$ cat config.mk
export PLATFORM = ihp-sg13g2
export DESIGN_NAME = reg_bus_arbiter
export DESIGN_NICKNAME = d
export VERILOG_FILES = /design/src/rtl/reg_bus_arbiter.sv
export SDC_FILE = /design/constraint.sdc
export NUM_CORES = 1
export LEC_CHECK = 0
export ABC_AREA = 0
export BUFFER_PORTS_ARGS = -buffer_cell sg13g2_buf_2
export CAP_MARGIN = 40
export CORE_AREA = 24 24 87 90
export DETAILED_ROUTE_END_ITERATION = 10
export DIE_AREA = 0 0 111 114
export PLACE_DENSITY = 0.61
export SETUP_SLACK_MARGIN = 0.1
export SLEW_MARGIN = 20
export SYNTH_ARGS = -nofsm -noshare
export SYNTH_HDL_FRONTEND = slang
export SYNTH_SLANG_ARGS = --single-unit
$ cat constraint.sdc
create_clock -name clk -period 0.8 [get_ports clk]
set_input_delay 0.16 -clock clk [delete_from_list [all_inputs] [get_ports clk]]
set_output_delay 0.16 -clock clk [all_outputs]
set_load 0.02 [all_outputs]
$ cat src/rtl/reg_bus_arbiter.sv
// reg_bus_arbiter: shares one register bank port between external slave A (strict priority) and internal master B.
module reg_bus_arbiter #(
   parameter int AW = 2,
   parameter int DW = 3
) (
   input  logic          clk,
   input  logic          rst,
   input  logic          a_wr,
   input  logic          a_rd,
   input  logic [AW-1:0] a_adr,
   input  logic [DW-1:0] a_wdata,
   output logic          a_rvalid,
   output logic [DW-1:0] a_rdata,
   input  logic          b_req,
   input  logic          b_we,
   input  logic [AW-1:0] b_adr,
   input  logic [DW-1:0] b_wdata,
   output logic          b_gnt,
   output logic          b_rvalid,
   output logic [DW-1:0] b_rdata,
   output logic          r_we,
   output logic          r_re,
   output logic [AW-1:0] r_adr,
   output logic [DW-1:0] r_wdata,
   input  logic [DW-1:0] r_rdata,
   output logic          err_collide
);
   typedef enum logic [1:0] {IDLE, A_ACC, B_ACC} state_t;
   state_t state, next;
   logic a_stb;
   logic q_we, q_re;
   logic [AW-1:0] q_adr;
   logic [DW-1:0] q_wdata;
   assign a_stb = a_wr | a_rd;
   always_ff @(posedge clk or posedge rst)
      if (rst) state <= IDLE;
      else state <= next;
   always_comb begin
      next  = a_stb ? A_ACC : b_req ? B_ACC : IDLE;
      b_gnt = !rst && next == B_ACC;
   end
   // Access fields are cleared whenever nothing is accepted, so the bank port idles at zero.
   always_ff @(posedge clk or posedge rst)
      if (rst) begin
         q_we        <= 1'b0;
         q_re        <= 1'b0;
         q_adr       <= '0;
         q_wdata     <= '0;
         a_rvalid    <= 1'b0;
         b_rvalid    <= 1'b0;
         a_rdata     <= '0;
         b_rdata     <= '0;
         err_collide <= 1'b0;
      end else begin
         q_we        <= a_stb ? a_wr : b_req & b_we;
         q_re        <= a_stb ? a_rd & ~a_wr : b_req & ~b_we;
         q_adr       <= a_stb ? a_adr : b_req ? b_adr : '0;
         q_wdata     <= a_stb ? a_wdata : b_req ? b_wdata : '0;
         a_rvalid    <= state == A_ACC && q_re;
         b_rvalid    <= state == B_ACC && q_re;
         if (state == A_ACC && q_re) a_rdata <= r_rdata;
         if (state == B_ACC && q_re) b_rdata <= r_rdata;
         err_collide <= err_collide | (a_wr & a_rd);
      end
   assign r_we    = state != IDLE && q_we;
   assign r_re    = state != IDLE && q_re;
   assign r_adr   = state != IDLE ? q_adr : '0;
   assign r_wdata = state != IDLE ? q_wdata : '0;
endmodule

==> metrics, run 1 <==
R2R depth=4; row cnt=16; Worst-Skew Late Latency=0.18 ns; Yosys top cell area share=about 65%; Final Hold Vio Count=0; final wirelength=2780 microns; Port-buffer cells=35; Vias=584; RSZ-0062 raised after global routing=yes; ant diodes=0; peak supply drop=around 4.4 mV; mean area per synthesized cell=between 20 and 25 sq um; I/O pins=36; CTS Sinks=18; post-DP HPWL=2330 microns; CTS Buffer Depth=2; Post-Layout Cell Count=between 100 and 150; worst flop-to-flop path startpoint=state[1]; Via-to-Cell Ratio=just over 5; CP Launch Type=flop; HP Start=a_wdata[1]; Finished Cell Area=~1900 sq um; synthesized cell area=approximately 1400 sq um; PD cells=a little over 1000 nW/um^2; reg2reg setup slack=0.08 ns; Worst slew margin=between 90% and 100%; post-route setup TNS=-0.109 ns; Post-Place Cells=about 100; worst reg2reg path endpoint=a_rdata[1]; Starting Density=a little over a third; # Taps=0; Post-CTS Hold Buffers=0; register area share after synthesis=64.7%; Worst Hold Depth=3; share of cells above drive strength 1=between 40% and 50%; CTS HTree Levels=2; Lkg Pwr=between 100 and 150 nW; Final Wtd Congestion=between 0.5 and 0.6; Setup Crit Path Kind=flop to output port; first drt pass iteration count=3; pin count of the biggest net entering global routing=9; Post-Synthesis Cells=between 60 and 70; run status=finished with violations; worst-path fanout max=7; max-cap viol count=0; area grow syn2layout=36.4%; YS warnings=1; top-count cell post-synth=dfrbpq_1; Worst Tran Pin Value=roughly 0.16 ns; period utilization=103%; Die X=111 microns; Unique masters post-synth=14; ANT nets after route=0; die height=approximately 110 microns; crit path capture type=output port; dpl ws=approximately 0.04 ns; drt drc=0; failing checks=setup timing; max-fanout violation count=0; Clock Tree Root=buf_2; Die ar.=12700 sq um; wire per inst=24.6 microns; fill cell total of the finished layout=241; PnR worst setup slack=-0.0201 ns; first-pass GRT wire length=between 4000 and 5000 microns; clk_skew=about 0.0016 ns; Seq cells post-synth=18; count of nets after finishing=about 130; top cells by count, synth=dfrbpq_1 (18), o21ai_1 (10), nor2b_1 (7); Worst Hold Class=primary input to flop; vias in the first global route=~660; final setup vio count=7; Hold EP=q_wdata[1]; CP arrival=between 0.6 and 0.7 ns; CORE AREA=3800 sq um; Period minus WS final=between 0.8 and 0.9 ns; post-synth top area cell=dfrbpq_1; initial antenna violation count=0; Clock Pin Slew Worst Setup and Hold Paths=0.05 ns; Highest Clock Rate=between 1000 and 1500 MHz; post-placement cell area=between 1500 and 2000 sq um; TritonCTS Buffers=5; syn nets=84; 1st-iter DRT viols=22; Total GRT Usage=3.17%; top area cells in the synthesized netlist=dfrbpq_1 (65%), mux2_1 (8.0%), o21ai_1 (6.7%); Most used DFF post-synth=dfrbpq_1; gr ovfl total=0; CTS tree=built; Power Total=approximately 0.0019 W; Final Max Tran Viols=0; Req. time, crit path=between 0.6 and 0.7 ns
[cell usage in the layout, fill, tap and decap left out, types with 2 or more instances in the layout]
cell type	instances
buf_1	5
buf_2	39
buf_4	2
buf_8	2
dfrbpq_1	16
dfrbpq_2	2
inv_1	6
mux2_1	6
nand2_1	5
nand2b_1	2
nand3b_1	3
nor2b_1	7
o21ai_1	10
[what timing repair did]
action                                  CTS  global route
pin swaps                                 1             1
endpoints found under the setup margin   13            14
gates resized for setup                   3             4
setup buffers                             4             0
[registers in the layout (all words and copies together), names as in the netlist]
register	flops
a_rdata	3
b_rdata	3
q_wdata	3
q_adr	2
state	2
a_rvalid	1
b_rvalid	1
err_collide	1
q_re	1
q_we	1
[cells by family (layout without fill, tap and decap cells)]
family	Yosys count	count (layout)	synth area share [%]
AO/OA/AOI/OAI	12	12	8.26
buffers and inverters	8	56	5.19
flip-flops	18	18	64.7
multiplexers	6	6	7.99
AND/OR/NAND/NOR	21	21	13.8
[worst max-delay path by stage]
stage	start	to	slack (ns)
final	state[0]	r_adr[1]	-0.02
after global routing	state[0]	r_adr[1]	-0.12
after CTS	state[1]	r_adr[1]	-0.05
after detailed placement	state[0]	r_adr[1]	0.04
after global placement	state[0]	r_wdata[1]	0.07
after floorplan	a_wr	b_gnt	0.08
[layout make-up]
cell class	count	area [sq um]	area share, %
clock inverters	2	10.9	0.586
flip-flops and latches	18	885	47.7
multi-input cells	39	421	22.7
inverters	5	29.0	1.56
repair buffers	44	466	25.1
clock buffers	5	45.4	2.44
[report_power, final]
part	internal, W	switching, W
clock network	0.000131	0.000177
registers	0.00130	0.0000234
logic	0.000143	0.000138
total	0.00157	0.000338
[through the flow]
| stage | hold slack, ns | util [%] |
|---|---|---|
| 2_1_floorplan | 0.261 | - |
| 3_3_place_gp | 0.281 | 44.7 |
| 3_5_place_dp | 0.283 | 44.7 |
| 4_1_cts | 0.145 | 47.5 |
| 5_1_grt | 0.133 | 48.9 |
| 6_report | 0.152 | 48.9 |
[per-layer routing]
metal	vias up	global-route usage (%)	wire [microns]
Metal5	-	0	0
Metal4	0	0	0
Metal3	0	6.08	1540
Metal2	260	6.63	1240
Metal1	324	-	-
[critical path, stage by stage (launching register included)]
cell      delay (ns)
dfrbpq_2        0.19
nor2_2          0.12
nor2b_1         0.06
buf_2           0.10
No activity file was read; power rests on OpenSTA's default activity.
==> inputs of run 2 (changes only) <==
Settings changed: CAP_MARGIN 40 to 25, SKIP_CTS_REPAIR_TIMING from default to 1.
==> run 2 against run 1 <==
- the run still ends with setup timing unresolved
- core utilization unchanged
- hold slack got worse by 0.00089 ns
- setup slack improved by 0.0012 ns
- critical path depth unchanged
- final area unchanged
- global-route usage about the same
- via count increased by 0.34%
- register-to-register slack about the same
- largest power group unchanged
- count of clock-buffer cells in the layout unchanged
==> metrics, run 2 (synthesis results as in run 1) <==
run status=finished with violations; failing checks=setup timing; I/O pins=36; Req. time, crit path=between 0.6 and 0.7 ns; crit path capture type=output port; Worst-Skew Late Latency=roughly 0.18 ns; commonest non-fill, non-tap cell in the layout=buf_2; first-pass GRT wire length=approximately 4000 microns; Setup Crit Path Kind=flop to output port; CP arrival=about 0.66 ns; Post-Place Cells=102; row cnt=16; initial antenna violation count=0; gr ovfl total=0; CTS HTree Levels=2; most frequent cells in the layout=buf_2 (39), dfrbpq_1 (16), o21ai_1 (10), nor2b_1 (7); worst-path fanout max=7; Crit-path slowest cell=dfrbpq_2; Clock Tree Root=buf_2; CTS Buffer Depth=2; Clock Pin Slew Worst Setup and Hold Paths=approximately 0.05 ns; area grow syn2layout=36.4%; Total GRT Usage=under 10%; CP Launch Type=flop; Period minus WS final=roughly 0.82 ns; # Taps=0; Worst slew margin=93.7%; worst hold slack=between 0.15 and 0.2 ns; count of nets after finishing=roughly 130; CP Cell Sequence=nor2_2 > nor2b_1 > buf_2; period utilization=102%; ant diodes=0; drt drc=0; CORE AREA=3800 sq um; CTS tree=built; Final Wtd Congestion=between 0.5 and 0.6; Final Max Tran Viols=0; 1st-iter DRT viols=21; Via-to-Cell Ratio=a little over 5; Finished Cell Area=1860 sq um; vias in the first global route=roughly 650; clk_skew=0.00153 ns; peak supply drop=4.01 mV; CTS Sinks=18; Final Hold Vio Count=0; fill cell total of the finished layout=approximately 240; Sequential Area=about 890 sq um; post-route setup TNS=-0.102 ns; share of cells above drive strength 1=between 40% and 50%; Vias=between 500 and 600; RSZ-0062 raised after global routing=yes; TritonCTS Buffers=5; area of the multi-input gates=421 sq um; largest registers=a_rdata x3, b_rdata x3, q_wdata x3; Worst Hold Class=primary input to flop; final setup vio count=7; PD cells=just over 1000 nW/um^2; Highest Clock Rate=approximately 1200 MHz; Lkg Pwr=130 nW; Port-buffer cells=35; first drt pass iteration count=3; ANT nets after route=0; wire per inst=between 20 and 25 microns; post-DP HPWL=~2300 microns; dpl ws=slightly above 0.04 ns; die height=about 110 microns; Crit path largest cell delay=approximately 0.19 ns; max-fanout violation count=0; max-cap viol count=0; PnR worst setup slack=-0.0189 ns; Starting Density=around 36%; Worst Tran Pin Value=about 0.16 ns; Die ar.=12700 sq um; post-placement cell area=between 1500 and 2000 sq um; pin count of the biggest net entering global routing=9; final wirelength=roughly 2800 microns; Die X=111 microns; Post-Layout Cell Count=roughly 110
run 2: path summary, 6_finish.rpt:
path | startpoint | end | slack [ns] | depth (start not counted)
worst max-delay path | state[1] | r_adr[1] | -0.02 | 3
worst min-delay path | a_wdata[1] | q_wdata[1] | 0.15 | 3
worst max register to register | state[1] | a_rdata[1] | 0.08 | 4
worst min register to register | err_collide | err_collide | 0.29 | 1
max in group asynchronous | rst | b_rdata[0] | 0.30 | 3
min in group asynchronous | rst | state[0] | 0.30 | 2
run 2: power breakdown:
group / switching, W / internal, W
Combinational: 0.000138 / 0.000143
Sequential: 0.0000235 / 0.00130
Clock: 0.000177 / 0.000131
run 2: layer usage:
layer   global-route usage [%]  routed length [microns]  share of wire, %  vias to the layer above
Metal3                    6.08                     1550                55                        0
Metal2                    6.59                     1240                44                      262
Metal1                       -                        -                 -                      324
Metal4                       0                        0                 0                        0
Metal5                       0                        0                 0                        -
run 2: through the flow:
step	total power, W	utilization [%]
2_1_floorplan	0.00147	-
3_3_place_gp	0.00160	44.7
3_5_place_dp	0.00160	44.7
4_1_cts	0.00191	46.1
5_1_grt	0.00199	48.9
6_report	0.00191	48.9
run 2: layout make-up:
class	instances	area share [%]
flip-flops and latches	18	47.7
repair buffers	44	25.1
multi-input cells	39	22.7
clock buffers	5	2.44
inverters	5	1.56
clock inverters	2	0.586
run 2: critical path: cells and delay by family, from the launching register on:
family,cells,cell delay (ns)
flops,1,0.19
simple gates,2,0.18
buf+inv,1,0.10
